## config.mk

```make
export PLATFORM = ihp-sg13g2
export DESIGN_NAME = ldo_rr_arbiter
export DESIGN_NICKNAME = d
export VERILOG_FILES = /design/src/rtl/ldo_pkg.sv /design/src/rtl/ldo_find.sv /design/src/rtl/ldo_rr_arbiter.sv
export SDC_FILE = /design/constraint.sdc
export NUM_CORES = 1
export LEC_CHECK = 0
export BUFFER_PORTS_ARGS = -buffer_cell sg13g2_buf_2
export CAP_MARGIN = 20
export CORE_UTILIZATION = 28
export CTS_CLUSTER_DIAMETER = 120
export CTS_CLUSTER_SIZE = 5
export DETAILED_ROUTE_END_ITERATION = 10
export PLACE_DENSITY = 0.44
export SYNTH_ARGS = -nofsm -noshare
export SYNTH_HDL_FRONTEND = slang
export SYNTH_SLANG_ARGS = --single-unit
```

## constraint.sdc

```tcl
create_clock -name clk -period 1.5 [get_ports clk]
set_clock_uncertainty 0.05 [all_clocks]
set_input_delay 0.225 -clock clk [delete_from_list [all_inputs] [get_ports clk]]
set_output_delay 0.225 -clock clk [all_outputs]
set_load 0.005 [all_outputs]
```

## src/rtl/ldo_pkg.sv

```systemverilog
// Shared types and constants for the round-robin arbiter and its leading-one finder.
package ldo_pkg;

  localparam int NREQ  = 32;
  localparam int IDX_W = 5;
  localparam int POS_W = 6;

  // Leading-zero count reported for an all-zero vector.
  localparam logic [POS_W-1:0] CLZ_ZERO = 6'd32;

  typedef enum logic {
    ST_IDLE = 1'b0,
    ST_BUSY = 1'b1
  } state_t;

  function automatic logic [NREQ-1:0] idx_to_onehot(input logic [IDX_W-1:0] idx);
    return NREQ'(1) << idx;
  endfunction

endpackage

```

## src/rtl/ldo_find.sv

```systemverilog
// 32-bit leading-one finder: reports the leading-zero count, or 32 for a zero input.
module ldo_find
  import ldo_pkg::*;
(
  input  logic [NREQ-1:0]  vec,
  output logic [POS_W-1:0] pos_out
);

  // NOTE: the default assignment before the loop keeps this purely combinational;
  // without it any path that skips an assignment would infer a latch.
  always_comb begin
    pos_out = CLZ_ZERO;
    // Scanning upward lets the highest set bit make the final assignment.
    for (int i = 0; i < NREQ; i++) begin
      if (vec[i]) pos_out = POS_W'(NREQ - 1 - i);
    end
  end

endmodule

```

## src/rtl/ldo_rr_arbiter.sv

```systemverilog
// 32-requester round-robin / fixed-priority arbiter with hold timeout and registered
// one-hot grant. Winner is the highest-index requester of the masked (or full) vector.
module ldo_rr_arbiter
  import ldo_pkg::*;
#(
  parameter bit RR_EN    = 1'b1,
  parameter int MAX_HOLD = 16,
  parameter int CNT_W    = 8
) (
  input  logic              clk,
  input  logic              rst_n,
  input  logic [NREQ-1:0]   req,
  input  logic              rel,
  output logic              gnt_valid,
  output logic [IDX_W-1:0]  gnt_id,
  output logic [NREQ-1:0]   gnt_vec,
  output logic              expire
);

  localparam logic [CNT_W-1:0] HOLD_LAST = CNT_W'(MAX_HOLD - 1);

  state_t           state;
  logic [NREQ-1:0]  mask;
  logic [CNT_W-1:0] hold_cnt;

  logic [NREQ-1:0]  masked_req;
  logic [POS_W-1:0] pos_masked;
  logic [POS_W-1:0] pos_full;
  logic             masked_any;
  logic             req_any;
  logic [IDX_W-1:0] winner;
  logic             abandon;
  logic             timeout;

  assign masked_req = req & mask;

  ldo_find u_find_masked (
    .vec     (masked_req),
    .pos_out (pos_masked)
  );

  ldo_find u_find_full (
    .vec     (req),
    .pos_out (pos_full)
  );

  assign masked_any = (pos_masked != CLZ_ZERO);
  assign req_any    = (pos_full != CLZ_ZERO);

  // An empty masked vector (including mask=0 after granting index 0) falls back to
  // plain priority over the full request vector.
  assign winner = masked_any ? (IDX_W'(NREQ - 1) - pos_masked[IDX_W-1:0])
                             : (IDX_W'(NREQ - 1) - pos_full[IDX_W-1:0]);

  assign abandon = ~req[gnt_id];
  assign timeout = (MAX_HOLD != 0) && (hold_cnt == HOLD_LAST);

  // NOTE: every register here is updated with non-blocking assignments so that all
  // reads in this block see the pre-edge values, matching the flops that get built.
  always_ff @(posedge clk) begin
    if (!rst_n) begin
      state     <= ST_IDLE;
      gnt_valid <= 1'b0;
      gnt_id    <= '0;
      gnt_vec   <= '0;
      expire    <= 1'b0;
      hold_cnt  <= '0;
      mask      <= '1;
    end else begin
      expire <= 1'b0;
      case (state)
        ST_IDLE: begin
          if (req_any) begin
            state     <= ST_BUSY;
            gnt_valid <= 1'b1;
            gnt_id    <= winner;
            gnt_vec   <= idx_to_onehot(winner);
            hold_cnt  <= '0;
            if (RR_EN) mask <= idx_to_onehot(winner) - NREQ'(1);
          end
        end

        ST_BUSY: begin
          if (rel || abandon || timeout) begin
            state     <= ST_IDLE;
            gnt_valid <= 1'b0;
            gnt_id    <= '0;
            gnt_vec   <= '0;
            // Release and abandon take precedence: only a pure timeout is flagged.
            expire    <= timeout && !rel && !abandon;
          end else if (hold_cnt != '1) begin
            hold_cnt <= hold_cnt + 1'b1;
          end
        end

        default: begin
          state <= ST_IDLE;
        end
      endcase
    end
  end

endmodule

```

==> tab_implementation.tex, run 1 <==
\begin{tabular}{lr}
\hline
Metric & Value \\
\hline
\multicolumn{2}{l}{\textbf{Hold path}} \\
\quad Path class of the lowest-slack min-delay path & in2reg \\
\multicolumn{2}{l}{\textbf{Run}} \\
\quad Max-cap violations & 0 \\
\multicolumn{2}{l}{\textbf{Drt}} \\
\quad First-pass DRT Iterations & 4 \\
\quad Average via count per standard cell & between 5 and 6 \\
\quad Aggregate routed wire length & between 20,000 and 30,000 um \\
\quad Number of nets still failing antenna checks after routing & 0 \\
\quad Detail-routed net length per standard cell & 26.5 um \\
\quad Number of remaining DRC errors & 0 \\
\quad Total number of vias & between 5,000 and 6,000 \\
\quad DRC marker count from the first detailed-route iteration & around 350 \\
\multicolumn{2}{l}{\textbf{Run status}} \\
\quad Violated checks & max-fanout violations, negative setup slack \\
\quad Outcome & finished, violations left \\
\multicolumn{2}{l}{\textbf{Placement}} \\
\quad Pre-CTS setup slack & -396 ps \\
\quad Number of port buffers & 73 \\
\quad Total half-perimeter wirelength after legalization and detailed placement & 20,800 um \\
\quad Routability congestion estimate & 0.510 \\
\multicolumn{2}{l}{\textbf{Setup path}} \\
\quad Standard cell with the maximum stage delay on the critical path & sg13g2\_nand4\_1 \\
\quad Worst-case register-to-register setup slack & -230 ps \\
\quad Max stage delay on crit path & between 200 and 250 ps \\
\quad Arrival time of the worst setup path & 1860 ps \\
\quad Worst Path Class, Setup & reg2reg \\
\quad Element type at the critical path start & flop \\
\quad Biggest fanout along the worst timing path & 5 \\
\quad Endpoint class of the critical path & flop \\
\quad CP required & around 1600 ps \\
\quad Cells along the critical path & a22oi\_1, nand4\_1, nor4\_2, buf\_1, nand3b\_1, a21o\_2, buf\_1, a22oi\_1, buf\_8, o21ai\_1, a21o\_1 \\
\multicolumn{2}{l}{\textbf{Power}} \\
\quad Leakage component of the power & 1.17 uW \\
\quad Power Total & 6490 uW \\
\quad Pwr dens & 490 nW/um2 \\
\quad Largest voltage drop on the vdd net & 0.00992 V \\
\multicolumn{2}{l}{\textbf{Yosys}} \\
\quad Synth Flop Type & sg13g2\_dfrbpq\_1 \\
\quad Cell accounting for the most synthesized area & sg13g2\_dfrbpq\_1 \\
\quad Netlist area before placement & just under 9000 um2 \\
\quad Synth top area share & 44.7\% \\
\quad Cell with the most instances after synthesis & sg13g2\_o21ai\_1 \\
\quad \#FFs+latches synth & 80 \\
\quad Post-Synthesis Cells & $\sim$570 \\
\quad Distinct cells, synth & 34 \\
\quad Share of synthesized area occupied by flip-flops and latches & 44.7\% \\
\quad Warnings, synthesis & 1 \\
\quad Synthesized area per cell & 15.5 um2 \\
\quad Leading cell types by count after synthesis & sg13g2\_o21ai\_1, sg13g2\_dfrbpq\_1, sg13g2\_nand2\_1 \\
\quad Cell types occupying the most area after synthesis & sg13g2\_dfrbpq\_1, sg13g2\_o21ai\_1, sg13g2\_nand2\_1, sg13g2\_a21oi\_1, sg13g2\_mux4\_1 \\
\multicolumn{2}{l}{\textbf{Global route}} \\
\quad Wire length of the first global-routing pass & 38,200 um \\
\quad Pin count of the biggest net entering global routing & 17 \\
\quad Initial antenna violation count & 0 \\
\quad Residual overflow from global routing & 0 \\
\quad Total track usage & 7.52\% \\
\quad Via count of the first global-routing pass & 5,655 \\
\multicolumn{2}{l}{\textbf{Die}} \\
\quad Placeable core region & between 30,000 and 40,000 um2 \\
\quad Floorplan die width & 212 um \\
\quad Initial Util & 28.6\% \\
\quad Row count & 46 \\
\quad Total Die Area & between 40,000 and 50,000 um2 \\
\quad \# Taps & 0 \\
\quad I/O pin count & 74 \\
\quad DIE HEIGHT & 212 um \\
\multicolumn{2}{l}{\textbf{Timing}} \\
\quad Relative max-transition margin & 89.2\% \\
\quad Final setup violating endpoints & 75 \\
\quad Pins over their fanout limit & 1 \\
\quad Minimum clock period & roughly 1700 ps \\
\quad PnR worst setup slack & -234 ps \\
\quad Total count of hold-check failures in the final report & 0 \\
\quad Max-slew violation total from the final report & 0 \\
\quad RSZ-0062 raised after global routing & yes \\
\quad Share of the clock period used by the worst path after layout & 116\% \\
\quad Transition time of the tightest slew-check pin & 270 ps \\
\quad Worst hold-check slack & 137 ps \\
\quad Max frequency & 577 MHz \\
\multicolumn{2}{l}{\textbf{Cells and area}} \\
\quad NumNets Final & 1,000 \\
\quad Storage cell area & 3940 um2 \\
\quad Ant diodes & 0 \\
\quad Signed area change from the synthesized netlist to the final layout & 51.0\% \\
\quad Share of post-route cells with drive strength above 1 & 25.2\% \\
\quad Util after Layout & 43.1\% \\
\quad Area of the multi-input gates & roughly 4500 um2 \\
\quad Fillers & 1,978 \\
\multicolumn{2}{l}{\textbf{CTS}} \\
\quad Clock-pin slew on the worst setup and hold paths & 30 ps \\
\quad TritonCTS clock tree & built \\
\quad H-tree depth & 4 \\
\quad Number of clock buffers inserted by TritonCTS & 17 \\
\quad Count of hold-fix buffers inserted at cts & 0 \\
\quad Maximum count of clock buffers along a single path & 2 \\
\quad Insertion delay to the later sink of the worst-skew pair & 300 ps \\
\quad Buffer type at the clock tree root & sg13g2\_buf\_8 \\
\quad Sinks on the clock net & 80 \\
\hline
\end{tabular}
-- where the power goes --
| group | switching (uW) | internal (uW) |
|---|---|---|
| combinational | 605 | 632 |
| clock | 709 | 1590 |
| sequential | 45.7 | 2900 |
| total | 1360 | 5130 |
-- final timing paths --
check | endpoint | cells past startpoint | startpoint
max | mask[12] | 11 | mask[10]
min | hold_cnt[5] | 4 | rel
max reg2reg | mask[12] | 11 | mask[10]
min reg2reg | gnt_vec[23] | 2 | gnt_vec[23]
-- registers in the layout, indices dropped and copies added, names as in the netlist --
signal	cells
expire	1
hold_cnt	8
gnt_valid	1
state	1
gnt_vec	32
mask	32
gnt_id	5
-- logic make-up (layout without fill, tap and decap cells) --
kind of cell	Yosys count	count (layout)	synth area share (%)
xor gates and xnor gates	1	1	0.165
AOI/OAI and AO/OA	172	172	19.4
other	1	80	0.0827
DFF	80	80	44.7
and+or+nand+nor	230	230	24.1
muxes	14	14	4.94
buffers and inverters	67	386	6.66
-- cells in the final DEF (no fill, tap or decap), types with 4 or more instances in the layout --
cell	Yosys	layout
sg13g2_nand4_1	15	15
sg13g2_mux2_1	5	5
sg13g2_a21oi_1	38	25
sg13g2_nor4_2	8	9
sg13g2_tiehi	1	80
sg13g2_nand2_2	4	20
sg13g2_buf_8	2	28
sg13g2_o21ai_1	84	84
sg13g2_nor4_1	8	7
sg13g2_inv_1	19	19
sg13g2_and4_1	4	4
sg13g2_buf_1	14	197
sg13g2_nor2_2	4	8
sg13g2_or2_1	5	4
sg13g2_nor3_2	0	4
sg13g2_nand2b_1	18	16
sg13g2_a21oi_2	1	14
sg13g2_nand2_1	72	56
sg13g2_a21o_1	11	10
sg13g2_buf_16	0	20
sg13g2_mux4_1	9	9
sg13g2_nor2b_1	7	4
sg13g2_and2_1	22	21
sg13g2_a221oi_1	8	8
sg13g2_nor3_1	8	4
sg13g2_buf_2	23	113
sg13g2_buf_4	8	8
sg13g2_a22oi_1	30	30
sg13g2_nand3_1	11	11
sg13g2_dfrbpq_2	0	9
sg13g2_nor2_1	34	30
sg13g2_dfrbpq_1	80	71
-- area by class of cell --
| cell class | instances | share of cell area (%) |
|---|---|---|
| Timing Repair Buffer | 349 | 25.6 |
| Inverter | 20 | 0.918 |
| Clock buffer | 17 | 5.66 |
| Multi-Input combinational cell | 417 | 33.8 |
| Tie cell | 80 | 4.38 |
| Sequential cell | 80 | 29.7 |
-- repair_timing --
item / in CTS / in global routing
gates resized for setup: 61 / 36
pin swaps: 58 / 46
setup buffers: 23 / 24
setup endpoints to repair: 76 / 80
-- stage by stage --
stage,setup TNS (ps),cell area [um2],std cells
CTS,-10760,12900,945
floorplan,-1940,9550,644
detailed placement,-23770,11700,910
global route,-21010,13200,963
global placement,-22580,11700,910
finish,-11800,13200,963
-- per-layer routing --
metal   vias to the layer above  global-route usage, %  routed length (um)
Metal3                       98                   12.8               11900
Metal1                     2804                      -                   -
Metal5                        -                      0                   0
Metal4                        0                  0.138                 842
Metal2                     2395                   17.6               12800
-- critical path, delay by kind of cell, from the launching register on --
kind | cells | cell delay [ps]
buf+inv | 3 | 300
flops | 1 | 180
compound gates | 5 | 580
simple gates | 3 | 500
Power figures use the tool's default switching activity.
==> run 2: changes to the inputs <==
--- a/config.mk
+++ b/config.mk
@@ -12,6 +12,7 @@
 export CTS_CLUSTER_SIZE = 5
 export DETAILED_ROUTE_END_ITERATION = 10
 export PLACE_DENSITY = 0.44
+export SETUP_SLACK_MARGIN = 0.02
 export SYNTH_ARGS = -nofsm -noshare
 export SYNTH_HDL_FRONTEND = slang
 export SYNTH_SLANG_ARGS = --single-unit
==> run 2 against run 1 <==
The run still ends with max-fanout violations, negative setup slack unresolved. Total power up 0.13%. First-iteration DRC count down 12%. Cell area up 3.0%. Critical path depth unchanged. Worst setup slack worse by 53 ps. Sequential share of layout area down 0.93 points. Die area unchanged. Combinational power up 3%. Critical endpoint is now mask[0]. Largest cell class unchanged. Largest power group unchanged.
==> tab_implementation.tex, run 2 (same netlist as run 1, synthesis figures left out) <==
\begin{tabular}{lr}
\hline
Metric & Value \\
\hline
\multicolumn{2}{l}{\textbf{CTS}} \\
\quad Insertion delay to the later sink of the worst-skew pair & 300 ps (about the same) \\
\quad Clock-pin slew on the worst setup and hold paths & 30 ps (about the same) \\
\quad Count of hold-fix buffers inserted at cts & 0 (unchanged) \\
\quad Buffer type at the clock tree root & sg13g2\_buf\_8 \\
\quad Maximum count of clock buffers along a single path & 2 (unchanged) \\
\quad Number of clock buffers inserted by TritonCTS & 17 (unchanged) \\
\quad TritonCTS clock tree & built \\
\quad H-tree depth & 4 (unchanged) \\
\quad Sinks on the clock net & 80 (unchanged) \\
\multicolumn{2}{l}{\textbf{Drt}} \\
\quad Detail-routed net length per standard cell & 25.6 um (-3.3\%) \\
\quad Number of remaining DRC errors & 0 (unchanged) \\
\quad Total number of vias & 5,399 (+1.9\%) \\
\quad DRC marker count from the first detailed-route iteration & 307 (-12\%) \\
\quad Aggregate routed wire length & 25,200 um (-1.3\%) \\
\quad First-pass DRT Iterations & 5 (+1) \\
\quad Average via count per standard cell & 5.49 (-0.15\%) \\
\quad Number of nets still failing antenna checks after routing & 0 (unchanged) \\
\multicolumn{2}{l}{\textbf{Run}} \\
\quad Max-cap violations & 0 (unchanged) \\
\multicolumn{2}{l}{\textbf{Cells and area}} \\
\quad Signed area change from the synthesized netlist to the final layout & 55.6\% \\
\quad Leading registers by flop count & gnt\_vec (32), mask (32), hold\_cnt (8) \\
\quad Util after Layout & 44.4\% (+1.3 points) \\
\quad Share of post-route cells with drive strength above 1 & 26.2\% (+1.0 points) \\
\quad Leading cell type in the layout, fill and taps excluded & sg13g2\_buf\_1 \\
\quad Commonest non-fill, non-tap cells in the layout & sg13g2\_buf\_1, sg13g2\_buf\_2, sg13g2\_o21ai\_1, sg13g2\_tiehi, sg13g2\_dfrbpq\_1 \\
\quad Final design instance area without fill & 13,600 um2 (+3.0\%) \\
\quad NumNets Final & 1,020 (+2.0\%) \\
\quad Ant diodes & 0 (unchanged) \\
\quad Fillers & 1,943 (-1.8\%) \\
\multicolumn{2}{l}{\textbf{Setup path}} \\
\quad Worst Path Class, Setup & reg2reg \\
\quad Element type at the critical path start & flop \\
\quad Worst-case register-to-register setup slack & -290 ps (-50 ps) \\
\quad CP required & 1630 ps (about the same) \\
\quad Endpoint class of the critical path & flop \\
\quad Arrival time of the worst setup path & 1920 ps (+60 ps) \\
\quad Biggest fanout along the worst timing path & 6 (+1) \\
\multicolumn{2}{l}{\textbf{Placement}} \\
\quad Number of port buffers & 73 (unchanged) \\
\quad Pre-CTS setup slack & -439 ps (-43.2 ps) \\
\quad Total half-perimeter wirelength after legalization and detailed placement & 20,500 um (-1.3\%) \\
\quad DP Area & 11,700 um2 (about the same) \\
\quad Routability congestion estimate & 0.512 (+0.27\%) \\
\multicolumn{2}{l}{\textbf{Die}} \\
\quad Floorplan die width & 212 um (unchanged) \\
\quad \# Taps & 0 (unchanged) \\
\quad Row count & 46 (unchanged) \\
\quad Total Die Area & 44,900 um2 (unchanged) \\
\quad DIE HEIGHT & 212 um (unchanged) \\
\quad Initial Util & 28.6\% (unchanged) \\
\quad Placeable core region & 30,700 um2 (unchanged) \\
\quad I/O pin count & 74 (unchanged) \\
\multicolumn{2}{l}{\textbf{Global route}} \\
\quad Wire length of the first global-routing pass & 38,100 um (-0.21\%) \\
\quad Pin count of the biggest net entering global routing & 17 (unchanged) \\
\quad Via count of the first global-routing pass & 5,629 (-0.46\%) \\
\quad Residual overflow from global routing & 0 (unchanged) \\
\quad Initial antenna violation count & 0 (unchanged) \\
\quad Total track usage & 7.43\% (-0.089 points) \\
\multicolumn{2}{l}{\textbf{Timing}} \\
\quad Max-slew violation total from the final report & 0 (unchanged) \\
\quad Final setup violating endpoints & 78 (+4.0\%) \\
\quad Minimum clock period & 1790 ps (+52.8 ps) \\
\quad Share of the clock period used by the worst path after layout & 119\% (+3.5 points) \\
\quad Relative max-transition margin & 87.8\% (-1.4 points) \\
\quad Total count of hold-check failures in the final report & 0 (unchanged) \\
\quad Total negative slack & -12,540 ps (-736 ps) \\
\quad Transition time of the tightest slew-check pin & 305 ps (+35.4 ps) \\
\quad Max frequency & 560 MHz (-3.0\%) \\
\quad PnR worst setup slack & -287 ps (-52.8 ps) \\
\quad Pins over their fanout limit & 1 (unchanged) \\
\quad RSZ-0062 raised after global routing & yes \\
\multicolumn{2}{l}{\textbf{Power}} \\
\quad Pwr dens & 476 nW/um2 (-2.8\%) \\
\quad Largest voltage drop on the vdd net & 0.0124 V (+25\%) \\
\quad Power Total & 6500 uW (+0.13\%) \\
\quad Leakage component of the power & 1.15 uW (-1.6\%) \\
\multicolumn{2}{l}{\textbf{Run status}} \\
\quad Outcome & finished, violations left \\
\quad Violated checks & max-fanout violations, negative setup slack \\
\multicolumn{2}{l}{\textbf{Hold path}} \\
\quad Path class of the lowest-slack min-delay path & in2reg \\
\hline
\end{tabular}
[run 2: final cells by class]
class	instances	area, um2	area share [%]
Clock buffer	17	749	5.49
Inverter	20	122	0.891
Multi-Input combinational cell	417	4480	32.8
Sequential cell	80	3930	28.8
Tie cell	80	581	4.25
Timing Repair Buffer	369	3790	27.8
[run 2: worst paths after layout]
check,start,endpoint,depth (start not counted)
worst max-delay path,mask[27],mask[0],11
worst min-delay path,rst_n,hold_cnt[0],2
worst max register to register,mask[27],mask[0],11
worst min register to register,gnt_vec[16],gnt_vec[16],2
[run 2: what timing repair did]
action | CTS | global route
pin swaps | 60 | 62
setup buffers | 34 | 29
endpoints found under the setup margin | 78 | 80
resized for setup | 80 | 54
[run 2: metal layers]
layer	vias to the layer above	share of wire (%)	wire length [um]	global-route usage, %
Metal4	2	2.7	684	0
Metal5	-	0.0040	1	0
Metal2	2436	50	12700	17.6
Metal1	2843	-	-	-
Metal3	118	47	11800	12.6
[run 2: power by group]
part	switching [uW]	total (uW)	internal, uW
sequential	43.7	2950	2900
combinational	609	1280	670
clock	680	2270	1590
total	1330	6500	5170
[run 2: critical path, cell delays in order (launching register included)]
cell and delay [ps]:
sg13g2_dfrbpq_1 180, sg13g2_a22oi_1 130, sg13g2_nand4_1 240, sg13g2_nor4_2 190
sg13g2_and2_1 120, sg13g2_a22oi_1 90, sg13g2_buf_8 120, sg13g2_buf_1 80
sg13g2_nor2_2 70, sg13g2_nand4_1 160, sg13g2_buf_2 140, sg13g2_a21o_1 110
[run 2: metrics by stage]
stage,std cells,hold WS (ps)
after CTS,961,94.6
after floorplan,644,220
after detailed placement,914,227
final,983,110
after global placement,914,221
after global routing,983,105
==> run 3: changes to the inputs <==
--- a/config.mk
+++ b/config.mk
@@ -15,4 +15,5 @@
 export SETUP_SLACK_MARGIN = 0.02
 export SYNTH_ARGS = -nofsm -noshare
 export SYNTH_HDL_FRONTEND = slang
+export SYNTH_HIERARCHICAL = 1
 export SYNTH_SLANG_ARGS = --single-unit
==> run 3 against run 2 <==
The run still ends with max-fanout violations, negative setup slack unresolved. Die area is 9.9% higher. Routed wire length up 9.6%. Non-clock buffer count up 5. Cell area is 9.3% higher.
==> tab_implementation.tex, run 3 <==
\begin{tabular}{lr}
\hline
Metric & Value \\
\hline
\multicolumn{2}{l}{\textbf{Run status}} \\
\quad Violated checks & max-fanout violations, negative setup slack \\
\quad Outcome & finished, violations left \\
\multicolumn{2}{l}{\textbf{Hold path}} \\
\quad Path class of the lowest-slack min-delay path & in2reg \\
\quad Min-Delay Endpoint & expire \\
\quad Number of instances on the worst hold path & 3 (+1) \\
\quad Hold Path Origin & rel \\
\multicolumn{2}{l}{\textbf{Drt}} \\
\quad Top Layer Used & Metal5 \\
\quad Average via count per standard cell & 5.42 (-1.2\%) \\
\quad Aggregate routed wire length & 27,600 um (+9.6\%) \\
\quad DRC marker count from the first detailed-route iteration & 245 (-20\%) \\
\quad First-pass DRT Iterations & 4 (-1) \\
\quad Number of remaining DRC errors & 0 (unchanged) \\
\quad Total number of vias & 6,059 (+12\%) \\
\quad Metal2 Routed Length & 14,300 um (+12\%) \\
\quad Wire length on Metal3 & 12,400 um (+4.9\%) \\
\quad Detail-routed net length per standard cell & 24.7 um (-3.5\%) \\
\quad Detailed-routed wire length on Metal4 & 936 um (+37\%) \\
\quad Number of nets still failing antenna checks after routing & 0 (unchanged) \\
\multicolumn{2}{l}{\textbf{Yosys}} \\
\quad Cell with the most instances after synthesis & sg13g2\_nand2\_1 \\
\quad Post-Synthesis Cells & 690 (+22\%) \\
\quad Netlist area before placement & 9820 um2 (+12\%) \\
\quad \#FFs+latches synth & 80 (unchanged) \\
\quad Synth Flop Type & sg13g2\_dfrbpq\_1 \\
\quad Leading cell types by count after synthesis & sg13g2\_nand2\_1, sg13g2\_o21ai\_1, sg13g2\_dfrbpq\_1 \\
\quad Distinct cells, synth & 36 (+5.9\%) \\
\quad Share of synthesized area occupied by flip-flops and latches & 39.9\% (-4.8 points) \\
\quad Warnings, synthesis & 5 (+4) \\
\quad Synth top area share & 39.9\% (-4.8 points) \\
\quad Cell types occupying the most area after synthesis & sg13g2\_dfrbpq\_1, sg13g2\_nand2\_1, sg13g2\_o21ai\_1, sg13g2\_a21oi\_1, sg13g2\_nor2\_1 \\
\quad Cell accounting for the most synthesized area & sg13g2\_dfrbpq\_1 \\
\quad Synthesized area per cell & 14.2 um2 (-8.3\%) \\
\multicolumn{2}{l}{\textbf{Setup path}} \\
\quad Launching point of the worst reg2reg path & mask[1] \\
\quad Number of cells traversed by the worst register-to-register path & 14 (+3) \\
\quad Endpoint class of the critical path & flop \\
\quad Arrival time of the worst setup path & 2230 ps (+310 ps) \\
\quad Reg2reg end & mask[16] \\
\quad CP required & 1630 ps (about the same) \\
\quad Element type at the critical path start & flop \\
\quad Worst Path Class, Setup & reg2reg \\
\quad Worst-case register-to-register setup slack & -600 ps (-320 ps) \\
\quad Biggest fanout along the worst timing path & 7 (+1) \\
\multicolumn{2}{l}{\textbf{Cells and area}} \\
\quad Signed area change from the synthesized netlist to the final layout & 51.9\% \\
\quad NumNets Final & 1,154 (+13\%) \\
\quad Leading cell type in the layout, fill and taps excluded & sg13g2\_buf\_1 \\
\quad Share of post-route cells with drive strength above 1 & 27.5\% (+1.2 points) \\
\quad Commonest non-fill, non-tap cells in the layout & sg13g2\_buf\_1, sg13g2\_buf\_2, sg13g2\_o21ai\_1, sg13g2\_tiehi, sg13g2\_dfrbpq\_1 \\
\quad Leading registers by flop count & gnt\_vec (32), mask (32), hold\_cnt (8) \\
\quad Ant diodes & 0 (unchanged) \\
\quad Filler-free cell count of the finished design & 1,117 (+14\%) \\
\multicolumn{2}{l}{\textbf{CTS}} \\
\quad Insertion delay to the later sink of the worst-skew pair & 300 ps (about the same) \\
\quad Number of clock buffers inserted by TritonCTS & 17 (unchanged) \\
\quad Maximum count of clock buffers along a single path & 2 (unchanged) \\
\quad H-tree depth & 4 (unchanged) \\
\quad Sinks on the clock net & 80 (unchanged) \\
\quad Clock-pin slew on the worst setup and hold paths & 30 ps (about the same) \\
\quad Buffer type at the clock tree root & sg13g2\_buf\_8 \\
\quad TritonCTS clock tree & built \\
\quad Count of hold-fix buffers inserted at cts & 0 (unchanged) \\
\multicolumn{2}{l}{\textbf{Power}} \\
\quad Switching power as a share of total power & 21.9\% (+1.3 points) \\
\quad Power share of the clock group & 34.7\% (-0.3 points) \\
\quad Pwr dens & 445 nW/um2 (-6.5\%) \\
\quad Net switching component of the power & 1450 uW (+8.9\%) \\
\quad Cell-internal power & 5190 uW (+0.47\%) \\
\quad Gate power share & 20.7\% (+1.0 points) \\
\quad Seq pwr share & 44.6\% (-0.7 points) \\
\quad Leakage component of the power & 1.32 uW (+15\%) \\
\quad Largest voltage drop on the vdd net & 0.0205 V (+66\%) \\
\multicolumn{2}{l}{\textbf{Die}} \\
\quad Initial Util & 28.4\% (-0.16 points) \\
\quad I/O pin count & 74 (unchanged) \\
\quad Total Die Area & 49,400 um2 (+9.9\%) \\
\quad \# Taps & 0 (unchanged) \\
\quad Floorplan die width & 222 um (+4.8\%) \\
\quad DIE HEIGHT & 222 um (+4.8\%) \\
\quad Placeable core region & 34,600 um2 (+13\%) \\
\quad Row count & 49 (+6.5\%) \\
\multicolumn{2}{l}{\textbf{Global route}} \\
\quad Total track usage & 7.35\% (-0.083 points) \\
\quad Residual overflow from global routing & 0 (unchanged) \\
\quad Wire length of the first global-routing pass & 41,400 um (+8.6\%) \\
\quad Pin count of the biggest net entering global routing & 17 (unchanged) \\
\quad Initial antenna violation count & 0 (unchanged) \\
\quad Via count of the first global-routing pass & 6,217 (+10\%) \\
\multicolumn{2}{l}{\textbf{Placement}} \\
\quad Cell total after placement & 1,051 (+15\%) \\
\quad Total half-perimeter wirelength after legalization and detailed placement & 22,100 um (+7.5\%) \\
\quad Number of port buffers & 73 (unchanged) \\
\quad Routability congestion estimate & 0.518 (+1.2\%) \\
\quad Pre-CTS setup slack & -829 ps (-390 ps) \\
\multicolumn{2}{l}{\textbf{Timing}} \\
\quad Max frequency & 476 MHz (-15\%) \\
\quad PnR worst setup slack & -602 ps (-315 ps) \\
\quad Final setup violating endpoints & 79 (+1.3\%) \\
\quad RSZ-0062 raised after global routing & yes \\
\quad Max-slew violation total from the final report & 0 (unchanged) \\
\quad Minimum clock period & 2100 ps (+315 ps) \\
\quad Transition time of the tightest slew-check pin & 286 ps (-19.4 ps) \\
\quad Relative max-transition margin & 88.6\% (+0.78 points) \\
\quad Pins over their fanout limit & 1 (unchanged) \\
\quad Share of the clock period used by the worst path after layout & 140\% (+21 points) \\
\quad Worst hold-check slack & 128 ps (+17.4 ps) \\
\quad Total count of hold-check failures in the final report & 0 (unchanged) \\
\multicolumn{2}{l}{\textbf{Run}} \\
\quad Max-cap violations & 0 (unchanged) \\
\hline
\end{tabular}
## run 3: logic make-up after synthesis
logic type / count (synthesis) / share of synthesized area, %
AND/OR/NAND/NOR: 367 / 33.4
buffers and inverters: 71 / 8.55
multiplexers: 16 / 2.96
AO/OA/AOI/OAI: 155 / 15.1
other: 1 / 0.0739
flip-flops: 80 / 39.9
## run 3: how the worst max path moves through the flow
| stage | startpoint | to | depth (start not counted) |
|---|---|---|---|
| floorplan | req[25] | mask[26] | 14 |
| global placement | req[1] | mask[10] | 15 |
| detailed placement | req[25] | mask[26] | 13 |
| CTS | mask[20] | gnt_vec[16] | 14 |
| global route | mask[1] | mask[16] | 14 |
| finish | mask[1] | mask[16] | 14 |
## run 3: layout make-up
type | count | area, um2
clock buffers | 17 | 749
fillers | 2245 | 19700
inverters | 28 | 158
multi-input cells | 538 | 5520
flip-flops and latches | 80 | 3930
tie cells | 80 | 581
repair buffers | 374 | 3980
## run 3: critical path: stages (launching register included)
cell	delay (ps)
sg13g2_dfrbpq_2	180
sg13g2_and2_2	100
sg13g2_nor4_2	200
sg13g2_nand2b_1	130
sg13g2_a21oi_2	70
sg13g2_o21ai_1	140
sg13g2_a21oi_2	100
sg13g2_nor2_2	150
sg13g2_nand4_1	200
sg13g2_buf_2	140
sg13g2_nand2_2	40
sg13g2_nand3_1	130
sg13g2_buf_4	130
sg13g2_o21ai_1	140
sg13g2_nand2_1	70
## run 3: timing repair
| action | 4_1_cts | 5_1_grt |
|---|---|---|
| pin swaps | 58 | 58 |
| cloned | 0 | 0 |
| gates resized for setup | 105 | 71 |
| setup buffers | 44 | 12 |
| endpoints found under the setup margin | 80 | 80 |
## run 3: metal layers
layer	track usage [%]	up-vias
Metal5	0	-
Metal4	0.267	4
Metal3	11.8	147
Metal2	18.0	2695
Metal1	-	3213
## run 3: stage by stage
stage          util [%]  setup TNS, ps  total power (uW)  instance area [um2]
2_1_floorplan         -         -24890              3630                10600
3_3_place_gp       36.4         -53940              4050                12600
3_5_place_dp       36.4         -57230              4060                12600
4_1_cts            41.4         -35280              6560                14300
5_1_grt            43.1         -50040              6910                14900
6_report           43.1         -37850              6640                14900
## run 3: power by group through the flow
stage / registers, uW / logic [uW] / clock network, uW
6_report: 2960 / 1370 / 2310
5_1_grt: 2970 / 1490 / 2440
4_1_cts: 2970 / 1240 / 2360
3_5_place_dp: 2990 / 1070 / 0
3_3_place_gp: 2990 / 1060 / 0
2_1_floorplan: 2960 / 674 / 0
